## config.mk

```make
export PLATFORM = ihp-sg13g2
export DESIGN_NAME = td4_program_loader
export DESIGN_NICKNAME = d
export VERILOG_FILES = /design/src/rtl/td4_program_loader.sv
export SDC_FILE = /design/constraint.sdc
export NUM_CORES = 1
export LEC_CHECK = 0
export BUFFER_PORTS_ARGS = -buffer_cell sg13g2_buf_2
export CORE_ASPECT_RATIO = 0.75
export CORE_MARGIN = 20
export CORE_UTILIZATION = 25
export DETAILED_ROUTE_END_ITERATION = 6
export GPL_TIMING_DRIVEN = 0
export HOLD_SLACK_MARGIN = 0.08
export PLACE_DENSITY = 0.48
export SKIP_CTS_REPAIR_TIMING = 1
export SYNTH_ARGS = -nofsm -noshare
export SYNTH_HDL_FRONTEND = slang
export SYNTH_SLANG_ARGS = --single-unit
```

## constraint.sdc

```tcl
create_clock -name clk -period 1.65 [get_ports clk]
set_clock_uncertainty 0.1 [all_clocks]
set_input_delay 0.165 -clock clk [delete_from_list [all_inputs] [get_ports clk]]
set_output_delay 0.165 -clock clk [all_outputs]
set_load 0.02 [all_outputs]
```

## src/rtl/td4_program_loader.sv

```systemverilog
// td4_program_loader
// Writable 16-word instruction store sitting in place of the TD4 program ROM.
// A host streams one byte per word over a valid/ready handshake while the CPU
// is held in reset. Once the last word lands, the CPU is released after a
// short settling delay and runs the new program from address 0.
//
// state      | meaning
// -----------+---------------------------------------------------------------
// ST_HOLD    | CPU in reset, accepting host bytes into mem[ptr]
// ST_RELEASE | full program loaded, CPU still in reset while rel_cnt drains
// ST_RUN     | CPU released, store behaves as a read-only ROM
module td4_program_loader #(
  parameter int DEPTH          = 16,
  parameter int RELEASE_CYCLES = 2
) (
  input  logic       clk,
  input  logic       n_reset,
  input  logic       load_start,
  input  logic       wr_valid,
  input  logic [7:0] wr_data,
  output logic       wr_ready,
  input  logic [3:0] address,
  output logic [7:0] instr,
  output logic       cpu_n_reset,
  output logic       loading,
  output logic       load_done
);

  typedef enum logic [1:0] {
    ST_HOLD    = 2'd0,
    ST_RELEASE = 2'd1,
    ST_RUN     = 2'd2
  } state_t;

  // The counter is preloaded with one less than the hold time so that the
  // edge on which it is seen at zero is the edge that enters RUN.
  localparam logic [3:0] REL_INIT = 4'(RELEASE_CYCLES - 1);
  localparam logic [3:0] LAST_PTR = 4'(DEPTH - 1);

  state_t     state;
  state_t     state_nxt;
  logic [3:0] ptr;
  logic [3:0] ptr_nxt;
  logic [3:0] rel_cnt;
  logic [3:0] rel_cnt_nxt;
  logic       xfer;
  logic [7:0] mem [DEPTH];

  // load_start takes priority over a coincident byte so a restart never
  // writes a stray word.
  assign wr_ready = (state == ST_HOLD) & ~load_start;
  assign xfer     = wr_valid & wr_ready;

  // ROM-compatible read: no latency from address to instr.
  assign instr = mem[address];

  // Next-state, write pointer and release counter.
  always_comb begin
    state_nxt   = state;
    ptr_nxt     = ptr;
    rel_cnt_nxt = rel_cnt;
    case (state)
      ST_HOLD: begin
        if (load_start) begin
          ptr_nxt = '0;
        end else if (xfer) begin
          if (ptr == LAST_PTR) begin
            state_nxt   = ST_RELEASE;
            ptr_nxt     = '0;
            rel_cnt_nxt = REL_INIT;
          end else begin
            ptr_nxt = ptr + 4'd1;
          end
        end
      end
      ST_RELEASE: begin
        if (load_start) begin
          state_nxt = ST_HOLD;
          ptr_nxt   = '0;
        end else if (rel_cnt == 4'd0) begin
          state_nxt = ST_RUN;
        end else begin
          rel_cnt_nxt = rel_cnt - 4'd1;
        end
      end
      ST_RUN: begin
        if (load_start) begin
          state_nxt = ST_HOLD;
          ptr_nxt   = '0;
        end
      end
      default: begin
        state_nxt = ST_HOLD;
        ptr_nxt   = '0;
      end
    endcase
  end

  // FSM state plus registered CPU-facing outputs derived from the next state,
  // so every return to HOLD gives the CPU a clean falling reset edge.
  always_ff @(posedge clk or negedge n_reset) begin
    if (!n_reset) begin
      state       <= ST_HOLD;
      ptr         <= '0;
      rel_cnt     <= '0;
      cpu_n_reset <= 1'b0;
      loading     <= 1'b1;
      load_done   <= 1'b0;
    end else begin
      state       <= state_nxt;
      ptr         <= ptr_nxt;
      rel_cnt     <= rel_cnt_nxt;
      cpu_n_reset <= (state_nxt == ST_RUN);
      loading     <= (state_nxt != ST_RUN);
      load_done   <= (state_nxt == ST_RUN) && (state != ST_RUN);
    end
  end

  // Instruction store: cleared on reset so a half-finished load never leaves
  // stale code behind, written one word per accepted byte.
  always_ff @(posedge clk or negedge n_reset) begin
    if (!n_reset) begin
      for (int i = 0; i < DEPTH; i++) begin
        mem[i] <= 8'h00;
      end
    end else if (xfer) begin
      mem[ptr] <= wr_data;
    end
  end

endmodule
```

# Yosys cells after proc, flatten, opt, wreduce, memory -nomap -nowiden
# Cells that the tools add are included.
# op_classes
reduce_logical	8
eq_ne	13
muxes	24
n_addsub	2
bitwise	5
n_lt_le_gt_ge	3
# op_table
cell	n
bitwise mux 128 bit	1
2-to-1 mux 4 bit	9
binary-select mux 8 bit (select 4 bit)	1
demux 8 bit (select 4 bit)	1
2-to-1 mux 8 bit	3
one-hot mux 4 bit (2 select lines)	2
2-to-1 mux 2 bit	6
inequality test 2 bit (second input constant)	6
greater-or-equal comparator 5 bit (second input constant)	2
inverter 4 -> 5 bit	2
one-hot mux 2 bit (3 select lines)	1
AND reduction 6 bit	1
< comparator 5 x 1 -> 1 bit (second input constant)	1
adder 4 x 1 -> 4 bit (second input constant)	1
equality test 2 bit (second input constant)	2
equality test 4 bit (second input constant)	1
logical NOT 4 bit	1
inequality test 2 x 1 -> 1 bit (second input constant)	2
subtractor 4 x 1 -> 4 bit (second input constant)	1
inequality test 3 bit (second input constant)	1
bitwise AND 1 bit	2
equality test 2 x 1 -> 1 bit (second input constant)	1
logical AND 1 bit	2
logical NOT 2 bit	1
4 further kinds	4
# word_totals
out_inout_bits	12
inputBits	16
register_bits	141

# Longest topological paths before layout
# Gate-level depths: netlist of the first run.
# depth
ltp_word	8
mapped_depth	7
depth_no_buf	5

# Least setup slack after synthesis of the first run
# No wires, ideal clock.
# synth_timing
path_kind	input to output
startpoint	input port address[2]
endpoint	output port instr[1]
t_arrival_ns	0.969
slack_ns	0.416
cell_stages	5
path_cell_list	buf_2 -> buf_2 -> mux4_1 -> a22oi_1 -> nand2_1
# synth_via
elab_chain_cells	4
# synth_lines
element	line_no	text
start: declaration	22	input logic [3:0] address,
inverter 4 -> 5 bit (implied by the code)	55	assign instr = mem[address];
binary-select mux 8 bit (select 4 bit)	55	
2-to-1 mux 8 bit (implied by the code) (2 in series)	55	
end: declaration	23	output logic [7:0] instr,
# No other way between the ends. The select of a mux whose other input is x is not followed.

# Final worst setup path of the first run
# layout_timing
startpoint	input port address[2]
endpoint	output port instr[3]
# The elaborated chain is that of the path after synthesis.

==> results of run 1 <==
-- power by group through the flow --
stage / combinational, mW / clock (mW) / sequential (mW)
floorplan: 0.467 / 0 / 5.23
global placement: 0.619 / 0 / 5.28
detailed placement: 0.652 / 0 / 5.28
CTS: 0.656 / 4.16 / 5.24
global route: 0.722 / 4.32 / 5.27
finish: 0.664 / 4.13 / 5.24
-- cells in the mapped netlist --
| cell type | number |
|---|---|
| sg13g2_a21o_1 | 1 |
| sg13g2_a21oi_1 | 5 |
| sg13g2_a22oi_1 | 16 |
| sg13g2_and2_1 | 4 |
| sg13g2_and3_1 | 1 |
| sg13g2_and3_2 | 1 |
| sg13g2_buf_1 | 25 |
| sg13g2_buf_2 | 4 |
| sg13g2_buf_4 | 17 |
| sg13g2_dfrbpq_1 | 140 |
| sg13g2_inv_1 | 4 |
| sg13g2_inv_8 | 1 |
| sg13g2_mux2_1 | 130 |
| sg13g2_mux4_1 | 32 |
| sg13g2_nand2_1 | 23 |
| sg13g2_nand2b_1 | 4 |
| sg13g2_nand3_1 | 4 |
| sg13g2_nand4_1 | 1 |
| sg13g2_nor2_1 | 6 |
| sg13g2_nor2b_1 | 7 |
| sg13g2_nor3_2 | 2 |
| sg13g2_nor4_1 | 4 |
| sg13g2_o21ai_1 | 8 |
| sg13g2_or2_1 | 1 |
| sg13g2_or3_1 | 1 |
-- state kept, by name, indices dropped and copies added, names as in the netlist --
name and count:
rel_cnt 4, mem 128, loading 1, state 1, ptr 4, cpu_n_reset 1, load_done 1
-- path summary, 6_finish.rpt --
path | cells past startpoint | start | endpoint | slack, ps
min in group asynchronous | 3 | n_reset | mem[99] | 230
worst max register to register | 8 | cpu_n_reset | rel_cnt[0] | 160
worst min register to register | 1 | rel_cnt[3] | load_done | 180
max in group asynchronous | 4 | n_reset | mem[34] | 820
worst min-delay path | 1 | rel_cnt[3] | load_done | 180
worst max-delay path | 7 | address[2] | instr[3] | 100
-- worst max-delay path: cells and delay by family --
kind / cells / cell delay (ps)
AO/OA/AOI/OAI: 1 / 140
AND/OR/NAND/NOR: 1 / 100
multiplexers: 1 / 270
buffers and inverters: 4 / 610
-- through the flow --
step | hold WS (ps) | area (um2) | power, mW | worst slack, ps
after floorplan | 125 | 11800 | 5.69 | 416
final | 181 | 14000 | 10.0 | 103
after CTS | -143 | 13800 | 10.1 | -300
after global placement | 177 | 11900 | 5.90 | -604
after global routing | 200 | 14000 | 10.3 | 12.3
after detailed placement | 180 | 12200 | 5.93 | -299
-- layer usage --
metal	vias to the layer above	global-route usage, %	routed length (um)
Metal4	0	0	44
Metal1	2008	-	-
Metal3	12	9.32	12500
Metal5	-	0	0
Metal2	1856	9.81	11000
-- cells by family (layout without fill, tap and decap cells) --
group	after synthesis	after routing	share of synthesized area [%]
flip-flops	140	140	58.3
multiplexers	162	162	30.4
AND/OR/NAND/NOR	59	59	4.40
AO/OA/AOI/OAI	30	30	2.59
buffers and inverters	51	179	4.29
-- area by class of cell --
| class | instances | area share [%] |
|---|---|---|
| Sequential cell | 140 | 49.0 |
| Multi-Input combinational cell | 251 | 31.4 |
| Clock buffer | 49 | 10.7 |
| Timing Repair Buffer | 67 | 4.75 |
| Buffer | 46 | 3.41 |
| Clock inverter | 12 | 0.466 |
| Inverter | 5 | 0.285 |
==> results.txt, run 1 <==
* Antenna diode count: 0
- Leakage component of the power: 2070 nW
- The synthesized netlist contains 25 unique library cells.
- Summed over all layers, the global routing overflow is 0.
- Type of the worst setup path: input pin to output pin
- The die is 228 um tall.
- Once the floorplan was initialized, standard cells occupied around a quarter of the core.
* Clock tree from TritonCTS: done
- For this design the ratio of total power to cell area is 716 mW/mm2.
- Routed length per instance: 41.3 um
- Most common cell after layout, fill and taps aside: sg13g2_dfrbpq_1
- In the layout the commonest cells are sg13g2_dfrbpq_1 (140), sg13g2_mux2_1 (130), sg13g2_buf_1 (54).
- Time the worst path needs with I/O delays and setup: between 1500 and 2000 ps
- For this run, the register share of the synthesized area comes to roughly three fifths.
- Clock tree synthesis selected as its root buffer the cell sg13g2_buf_8.
- Layout overhead on the synthesized area: 19.1%
- Top cells by area in the synthesized netlist: sg13g2_dfrbpq_1 (58%), sg13g2_mux2_1 (20%), sg13g2_mux4_1 (10%), sg13g2_buf_4 (2.1%), sg13g2_buf_1 (1.5%)
- In this run the worst path has a maximum fanout of 8.
- For this run, the number of Yosys warnings is 1.
- Number of max-capacitance violations reported: 0
- Entering global routing, the biggest net connects 17 pins.
- Pins over their fanout limit: 1
- Area share of the largest cell type after synthesis: about 58%
* Worst vdd ir: 6090 uV
* Final HPWL DP: 17,600 um
- Average instance area after synthesis: between 20 and 30 um2
- Setup violations remaining at the end of the flow were counted as 0.
* Cell with the biggest individual delay on the critical path: sg13g2_mux4_1
* Endpoint type of the worst setup path: output pin
- Logic pwr share: around 6.6%
* Violations in the final reports: max-fanout violations
- Area of the die: about 0.066 mm2
* Tap Count: 0
- Die boundary width: ~290 um
* Via total after detailed routing: 3,876
- Tightest Hold Check Type: register to register
- The number of antenna violations at the first check in global routing was 0.
- At the worst endpoint, the arrival time is around 1300 ps.
- The share of total power dissipated in the clock network is ~41%.
* Area of the multi-input gates: 0.00440 mm2
- Net switching is between 10% and 20% of the power.
* Share of cells above drive strength 1: between 10% and 20%
- In this design, the stage delay of the slowest critical-path cell is around 270 ps.
- Critical path's most frequent cell: sg13g2_buf_2
* Synthesized netlist net count: about 460
- For this run, the post-layout net count is 576.
- For this block, the initial DRC count from the detailed router was between 90 and 100.
- Sequential cells account for between 50% and 60% of the total power.
* Utilization of the core after routing: 30.9%
- Category of the worst setup path launch point: input pin
* Result of the run: finished, violations left
- The detail route stage leaves a number of antenna-violating nets equal to 0.
- Final Wtd Congestion: between 0.4 and 0.5
* Wire length of the first global-routing pass: ~35,000 um
- Cell internal pwr: approximately 8.4 mW
- Aggregate global-route resource usage: between 4 and 5%
- Worst-path cell chain: buf_2, buf_2, buf_4, mux4_1, a22oi_1, nand2_1, buf_2
* Sequential cell area: between 0.006 and 0.007 mm2
* Placed cell count: 499
- Placement row count: 48
- Period Utilization, post-route: a little over nine tenths
- Clock tree synthesis inserted a total of 49 buffers.
* Number of clock sinks: 140
- Register bit total from synthesis: 140
- Counting the fill cells in the layout gives about 2,900.
- Max Buffers Root-to-Sink: 3
- Peak clock frequency supported by timing: about 0.65 GHz
- The number of global-route vias before repair was 4,450.
- In this run the tool buffered the top-level ports with 17 buffer cells.
- After detailed routing, the number of remaining DRC violations is 0.
- In this run the tightest slew margin relative to its limit is between 70% and 80%.
* Routed vias/inst: 6.80
- Switching power summed over all nets: 1.64 mW
- Clock transition at the registers of the reported paths: 20 ps
- Unrepaired setup endpoints after global routing: false
- Core footprint: between 0.04 and 0.05 mm2
- Slew at the pin with the worst max-slew slack: approximately 580 ps
- Largest area contributor in the netlist: sg13g2_dfrbpq_1
* Number of hold violations in the final report: 0
- Critical Path RT: roughly 1400 ps
- Slew Viols, Final: 0
* Pre-Repair DR Iteration Count: 4
- Synthesis produced between 400 and 500 cells.
- Top-level I/O count: 28
- Adding up every negative setup slack in the final design gives 0 ps.
- For this block, the routed nets add up to 23,600 um of wire.
- In this run the cell area of the synthesized design comes to 0.0118 mm2.
- Number of H-tree levels: 5
- Final cell count without fillers: 570
* Clock network latency to the later pin of the worst-skew pair: between 300 and 400 ps
Note: power is estimated with default switching activity, not from simulation.
==> inputs of run 2 (changes only) <==
==> constraint.sdc (replaced) <==
create_clock -name clk -period 1.8 [get_ports clk]
set_clock_uncertainty 0.1 [all_clocks]
set_input_delay 0.18 -clock clk [delete_from_list [all_inputs] [get_ports clk]]
set_output_delay 0.18 -clock clk [all_outputs]
set_load 0.02 [all_outputs]
==> run 2 against run 1 <==
  * The run still ends with max-fanout violations unresolved
  * Sequential power is 8.4% lower
  * Count of clock-buffer cells in the layout stayed put
  * Core utilization is 0.10 points lower
  * First-iteration DRC count is 6.3% higher
  * Worst hold slack hardly changed
  * Critical path type unchanged
  * Setup slack worse by 27 ps
  * Sequential share of layout area is 0.17 points higher
  * Final area is 0.34% lower
  * Highest routed layer unchanged
  * Total power is 8.4% lower
  * Clock power is 8.2% lower
  * Wire length hardly changed
  * Global-route usage stayed put
==> results.txt, run 2 (synthesized netlist as in run 1, its figures left out) <==
* Result of the run: finished, violations left
- Violations in the final reports: max-fanout violations
- Top Registers: mem (128), ptr (4), rel_cnt (4)
- The tree is rooted in a sg13g2_buf_8.
- The worst pin sits at a relative slew slack of between 70 and 80%.
- Measured on the finished design, the core utilization comes to a little under a third.
- The number of global-route vias before repair was between 4,000 and 5,000.
* Flip-flop count of the largest register, all copies and words added: ~130
- Proportion of power drawn by the clock network: 41.2%
- Critical path's top delay family: buffers and inverters
- Unrepaired setup endpoints after global routing: false
* Max Buffers Root-to-Sink: 3
- Peak clock frequency supported by timing: slightly below 0.6 GHz
- Clock transition at the registers of the reported paths: about 20 ps
- In this run the power spent charging and discharging nets is ~1.5 mW.
- Clock tree synthesis inserted a total of 49 buffers.
- In this design, the stage delay of the slowest critical-path cell is about 300 ps.
* Initial core utilization: 25.9%
- Area of the die: 0.0662 mm2
- Antenna diode count: 0
- For this block, the via count after detailed routing is approximately 3,900.
- Counting I/O delays and the setup requirement, the final critical path takes 1720 ps.
* Type of the worst setup path: input pin to output pin
- Cell internal pwr: about 7.7 mW
* Placement row count: 48
- For the pin with the worst max-slew slack, the measured transition is around 580 ps.
- The final layout contains 576 nets.
- Overall overflow remaining after global route: 0
- The area growth from synthesis to layout is 18.7%.
* Number of max-capacitance violations reported: 0
- Clock network latency to the later pin of the worst-skew pair: 360 ps
* Number of H-tree levels: 5
- Along the worst path, the maximum fanout reaches 8.
- Area of the multi-input gates: about 0.0044 mm2
* Pre-Repair DR Iteration Count: 4
- Die boundary width: 290 um
* Commonest non-fill, non-tap cells in the layout: sg13g2_dfrbpq_1 (140), sg13g2_mux2_1 (130), sg13g2_buf_1 (58)
- TritonCTS built the clock tree.
- Worst-path cell chain: buf_2, buf_2, buf_2, mux4_1, a22oi_1, nand2_1, buf_2
- Register bank with the most flops: mem
- Bufs and invs on worst path: 4
- The largest individual stage delay along the critical path comes from the cell sg13g2_mux4_1.
* Number of antenna violations at the first check in global routing: 0
- Slew Viols, Final: 0
- The worst hold path begins at rel_cnt[3].
* Amount of wire on Metal4 after detailed routing: about 95 um
- Filler cells: roughly 2,900
- Final setup violation count: 0
* Routed wl Metal3: 12,600 um
- 28 I/O pins were placed.
* Share of cells above drive strength 1: about 17%
- The number of hold violations in the final report is 0.
* Y dimension of the die: about 230 um
- Total non-filler cell area in the finished layout: approximately 0.014 mm2
- Period Utilization, post-route: about 96%
- Worst vdd ir: around 5400 uV
- Category of the worst setup path launch point: input pin
* Aggregate global-route resource usage: roughly 4.8%
- Once detailed placement completed, the half-perimeter wirelength came to about 18,000 um.
- STA classifies the critical path endpoint as an output pin.
* Port Buf Inserts: 17
- Placed cell area: ~0.012 mm2
- Number of cell instances on the worst register-to-register path: 7
- Routed length per instance: ~41 um
- The setup check on the worst reg-to-reg path leaves a slack of 190 ps.
* Final Wtd Congestion: between 0.4 and 0.5
* Fraction of power spent switching nets: between 10% and 20%
* Sequential cell area: just under 0.007 mm2
- STA puts the critical path data required time at about 1500 ps.
* Share of total power in sequential cells: between 50% and 60%
* Tightest Hold Check Type: register to register
* Wire length of the first global-routing pass: between 30,000 and 40,000 um
- Worst slack on hold paths: 181 ps
- The library cell used most frequently in the layout, excluding fill and tap cells, is sg13g2_dfrbpq_1.
* Leakage component of the power: roughly 2100 nW
- At the worst endpoint, the arrival time is approximately 1400 ps.
- Pins over their fanout limit: 1
- Per report_power, the combinational group accounts for roughly 6.6% of the total.
* Iter 0 DRT Violations: around 100
* Routed length on Metal2: 10,900 um
- Capture instance of the worst register-to-register path: mem[69]
- Power spread over the standard cell area amounts to around 660 mW/mm2.
- In the routed design, unresolved DRC markers number 0.
- The worst hold path terminates at load_done.
* Core footprint: ~0.045 mm2
* Number of stages on the worst hold path: 1
- WL final: 23,500 um
- In the routed layout, each cell is associated on average with a via count of slightly below 7.
- Critical path's most frequent cell: sg13g2_buf_2
- Tap insertion was completed with 0 tapcells.
- The startpoint identified for the worst register-to-register timing path is cpu_n_reset.
- In this run the remaining antenna-violating nets after routing total 0.
* Maximum number of pins on one net before global-route repair: 17
- Number of clock sinks: 140
-- run 2: cell types whose count changed in the layout (fill, tap and decap cells not counted) --
cell / before / now
sg13g2_buf_1: 54 / 58
sg13g2_buf_4: 21 / 19
sg13g2_buf_8: 35 / 33
-- run 2: through the flow --
stage	setup TNS, ps	cells	total power [mW]	worst slack [ps]
after floorplan	0	442	5.22	536
after global placement	-56110	459	5.40	-469
after detailed placement	-861	499	5.44	-179
after CTS	-893	560	9.22	-180
after global routing	0	570	9.45	2.08
final	0	570	9.19	75.6
-- run 2: how the worst max path moves through the flow --
stage	startpoint	slack, ps	to	depth (start not counted)
finish	address[2]	80	instr[0]	7
global route	address[2]	2	instr[0]	7
CTS	address[2]	-180	instr[5]	7
detailed placement	address[2]	-180	instr[5]	7
global placement	n_reset	-470	mem[1]	1
floorplan	address[2]	540	instr[1]	5
-- run 2: cell type report --
type / instances / area share, %
plain buffers: 46 / 3.34
clock buffers: 49 / 10.8
clock inverters: 12 / 0.468
inverters: 5 / 0.286
multi-input cells: 251 / 31.5
flip-flops and latches: 140 / 49.1
repair buffers: 67 / 4.51
-- run 2: power groups by stage --
stage | logic [mW] | clock network [mW] | registers, mW
floorplan | 0.428 | 0 | 4.79
global placement | 0.568 | 0 | 4.84
detailed placement | 0.598 | 0 | 4.84
CTS | 0.601 | 3.81 | 4.81
global route | 0.658 | 3.96 | 4.83
finish | 0.605 | 3.79 | 4.80
-- run 2: routing by layer --
| metal | global-route usage, % | share of wire, % | vias up |
|---|---|---|---|
| Metal1 | - | - | 2004 |
| Metal2 | 9.81 | 46 | 1840 |
| Metal3 | 9.32 | 53 | 22 |
| Metal4 | 0 | 0.40 | 0 |
| Metal5 | 0 | 0 | - |
==> inputs of run 3 (changes only) <==
==> constraint.sdc (replaced) <==
create_clock -name clk -period 1.8 [get_ports clk]
set_clock_uncertainty 0.1 [all_clocks]
set_input_delay 0 -clock clk [delete_from_list [all_inputs] [get_ports clk]]
set_output_delay 0 -clock clk [all_outputs]
set_load 0.02 [all_outputs]
==> run 3 against run 2 <==
  * The flow still finishes with violations (max-fanout violations)
  * Die area did not move
  * Sequential share of layout area barely moved
  * Non-clock buffer count rose by 2
  * Count of clock-buffer cells in the layout did not move
  * Maximum frequency rose by 6.7%
  * Worst hold slack got worse by 66 ps
  * Global-route usage did not move
==> results.txt, run 3 (synthesized netlist as in run 1, its figures left out) <==
- The flow ran to the end, but the final reports show violations.
* Violations in the final reports: max-fanout violations
* Switching power summed over all nets: ~1.5 mW
* Nets@finish: between 500 and 600
- For this block, the via count after detailed routing is 3,891.
* WL final: around 24,000 um
* Critical path's most frequent cell: sg13g2_buf_4
- Across the VDD grid, the largest voltage drop is roughly 5400 uV.
- The first global-routing pass estimated 34,900 um of wire.
- Slew at the pin with the worst max-slew slack: between 500 and 600 ps
- Number of H-tree levels: 5
- The tree built by TritonCTS fans out to 140 sinks.
* Logic pwr share: approximately 6.6%
* Die boundary width: ~290 um
* Origin of the critical flop-to-flop path: cpu_n_reset
- Global routing finished with a remaining overflow of 0.
* Utilization of the core after routing: between 30% and 40%
- Slew Viols, Final: 0
* Final cell count without fillers: about 570
* Aggregate global-route resource usage: 4.78%
- Final Wtd Congestion: between 0.4 and 0.5
- For flop-to-flop paths, the worst setup slack is around 180 ps.
- Placed cell count: 499
* Detailed-route DRC error count: 0
- Top-level I/O count: 28
* Port Buf Inserts: 17
* Maximum number of pins on one net before global-route repair: 17
* Layout overhead on the synthesized area: 18.8%
- Setup repair after global routing left no endpoint under its margin.
* Tightest Hold Check Type: input pin to register
* Fraction of power spent switching nets: 16.3%
- Tracing the worst setup path back leads to its startpoint at cpu_n_reset.
* Cell internal pwr: between 7 and 8 mW
- Maximum fanout count along the critical path: 8
* Number of cell instances on the worst register-to-register path: 7
- The number of clock buffers added by TritonCTS is 49.
- Endpoint type of the worst setup path: register
- Dividing the detail-routed wire length by the instance count gives between 40 and 50 um.
* Tap Count: 0
* Pins over their fanout limit: 1
* Area of the die: ~0.066 mm2
* Category of the worst setup path launch point: register
- The repair_antennas step left the layout with diodes totalling 0.
* Clock transition at the registers of the reported paths: 20 ps
- Slew margin rel.: between 70% and 80%
- The slowest stage of the critical path is the sg13g2_buf_1 cell.
* Vias in the first global route: 4,450
- Post-detailed-route count of antenna-violating nets: 0
- Capture instance of the worst register-to-register path: mem[69]
* Critical path arrival: 1760 ps
- Time the worst path needs with I/O delays and setup: 1620 ps
* Most common cell after layout, fill and taps aside: sg13g2_dfrbpq_1
- No sink is reached through more buffers than the 3 on the longest clock path.
- At the worst endpoint, the required time is approximately 2000 ps.
* Type of the worst setup path: register to register
* Worst-path cell chain: or3_1, buf_4, nor3_2, and2_1, buf_4, buf_1, mux2_1
* Flip-flop count of the largest register, all copies and words added: roughly 130
* Y dimension of the die: ~230 um
* Proportion of power drawn by the clock network: 41.2%
* Clock network latency to the later pin of the worst-skew pair: about 370 ps
- TritonCTS built the clock tree.
* Register bank with the most flops: mem
- Number of antenna violations at the first check in global routing: 0
- Number of max-capacitance violations reported: 0
- Power density over the cells: between 600 and 700 mW/mm2
- In the final layout, the registers with the most flip-flops are mem (128), ptr (4), rel_cnt (4).
* Pre-Repair DR Iteration Count: 4
* Final HPWL DP: 17,600 um
- Final setup violation count: 0
- For this configuration, the core starts out at a cell density of 25.9%.
- Endpoint of the most critical setup path: mem[69]
- The post-route netlist has ~16% of its cells at a drive strength greater than 1.
- Leaving out fill and tap cells, the most frequent cells in the layout are sg13g2_dfrbpq_1 (140), sg13g2_mux2_1 (130), sg13g2_buf_1 (65).
* Number of hold violations in the final report: 0
- Critical Path Max Stage Delay: roughly 290 ps
- Share of total power in sequential cells: 52.2%
- Placement row count: 48
- Static timing analysis puts the maximum clock frequency at 0.619 GHz.
- In the finished design, the share of the clock period the worst path needs comes to roughly nine tenths.
* Core footprint: 0.0454 mm2
* Iter 0 DRT Violations: 88
- CTS placed an instance of sg13g2_buf_8 at the clock tree root.
- Counting instances, the worst hold path has a depth of 4.
* Leakage component of the power: between 2000 and 2500 nW
- Dividing the detail-routed via count by the number of cells gives 6.80.
run 3: worst min-delay path by stage:
stage	startpoint	slack, ps	to
final	wr_valid	120	ptr[1]
after global routing	wr_valid	120	ptr[1]
after detailed placement	load_start	90	cpu_n_reset
after global placement	load_start	70	cpu_n_reset
after CTS	load_start	-310	loading
after floorplan	load_start	-40	cpu_n_reset
run 3: worst max-delay path, delay by kind of cell (launching register included):
kind	cells	cell delay, ps
AND/OR/NAND/NOR	3	430
multiplexers	1	230
flip-flops	1	220
buffers and inverters	3	500
run 3: final cells by class:
type | count | area (um2)
buffer | 46 | 464
clock buffer | 49 | 1500
clock inverter | 12 | 65.3
fill | 2863 | 31400
inverter | 5 | 39.9
multi-input combinational | 251 | 4400
sequential | 140 | 6860
timing repair buffer | 69 | 640
run 3: power groups by stage:
| stage | clock network, mW | registers, mW | logic, mW |
|---|---|---|---|
| 2_1_floorplan | 0 | 4.79 | 0.428 |
| 3_3_place_gp | 0 | 4.84 | 0.568 |
| 3_5_place_dp | 0 | 4.84 | 0.598 |
| 4_1_cts | 3.81 | 4.81 | 0.601 |
| 5_1_grt | 3.96 | 4.83 | 0.660 |
| 6_report | 3.79 | 4.80 | 0.606 |
run 3: through the flow:
step / hold WS (ps) / setup TNS [ps] / setup slack (ps) / power, mW / area (um2)
2_1_floorplan: -39.8 / 0 / 576 / 5.22 / 11800
4_1_cts: -308 / 0 / 171 / 9.22 / 13800
3_3_place_gp: 74.2 / -30910 / -289 / 5.40 / 11900
5_1_grt: 120 / 0 / 81.7 / 9.45 / 14000
6_report: 116 / 0 / 184 / 9.19 / 14000
3_5_place_dp: 86.2 / 0 / 178 / 5.44 / 12200
run 3: metal layers:
layer,wire [um],part of all wire [%],GRT usage [%]
Metal5,0,0,0
Metal4,78,0.33,0
Metal3,12600,53,9.32
Metal2,10900,46,9.81
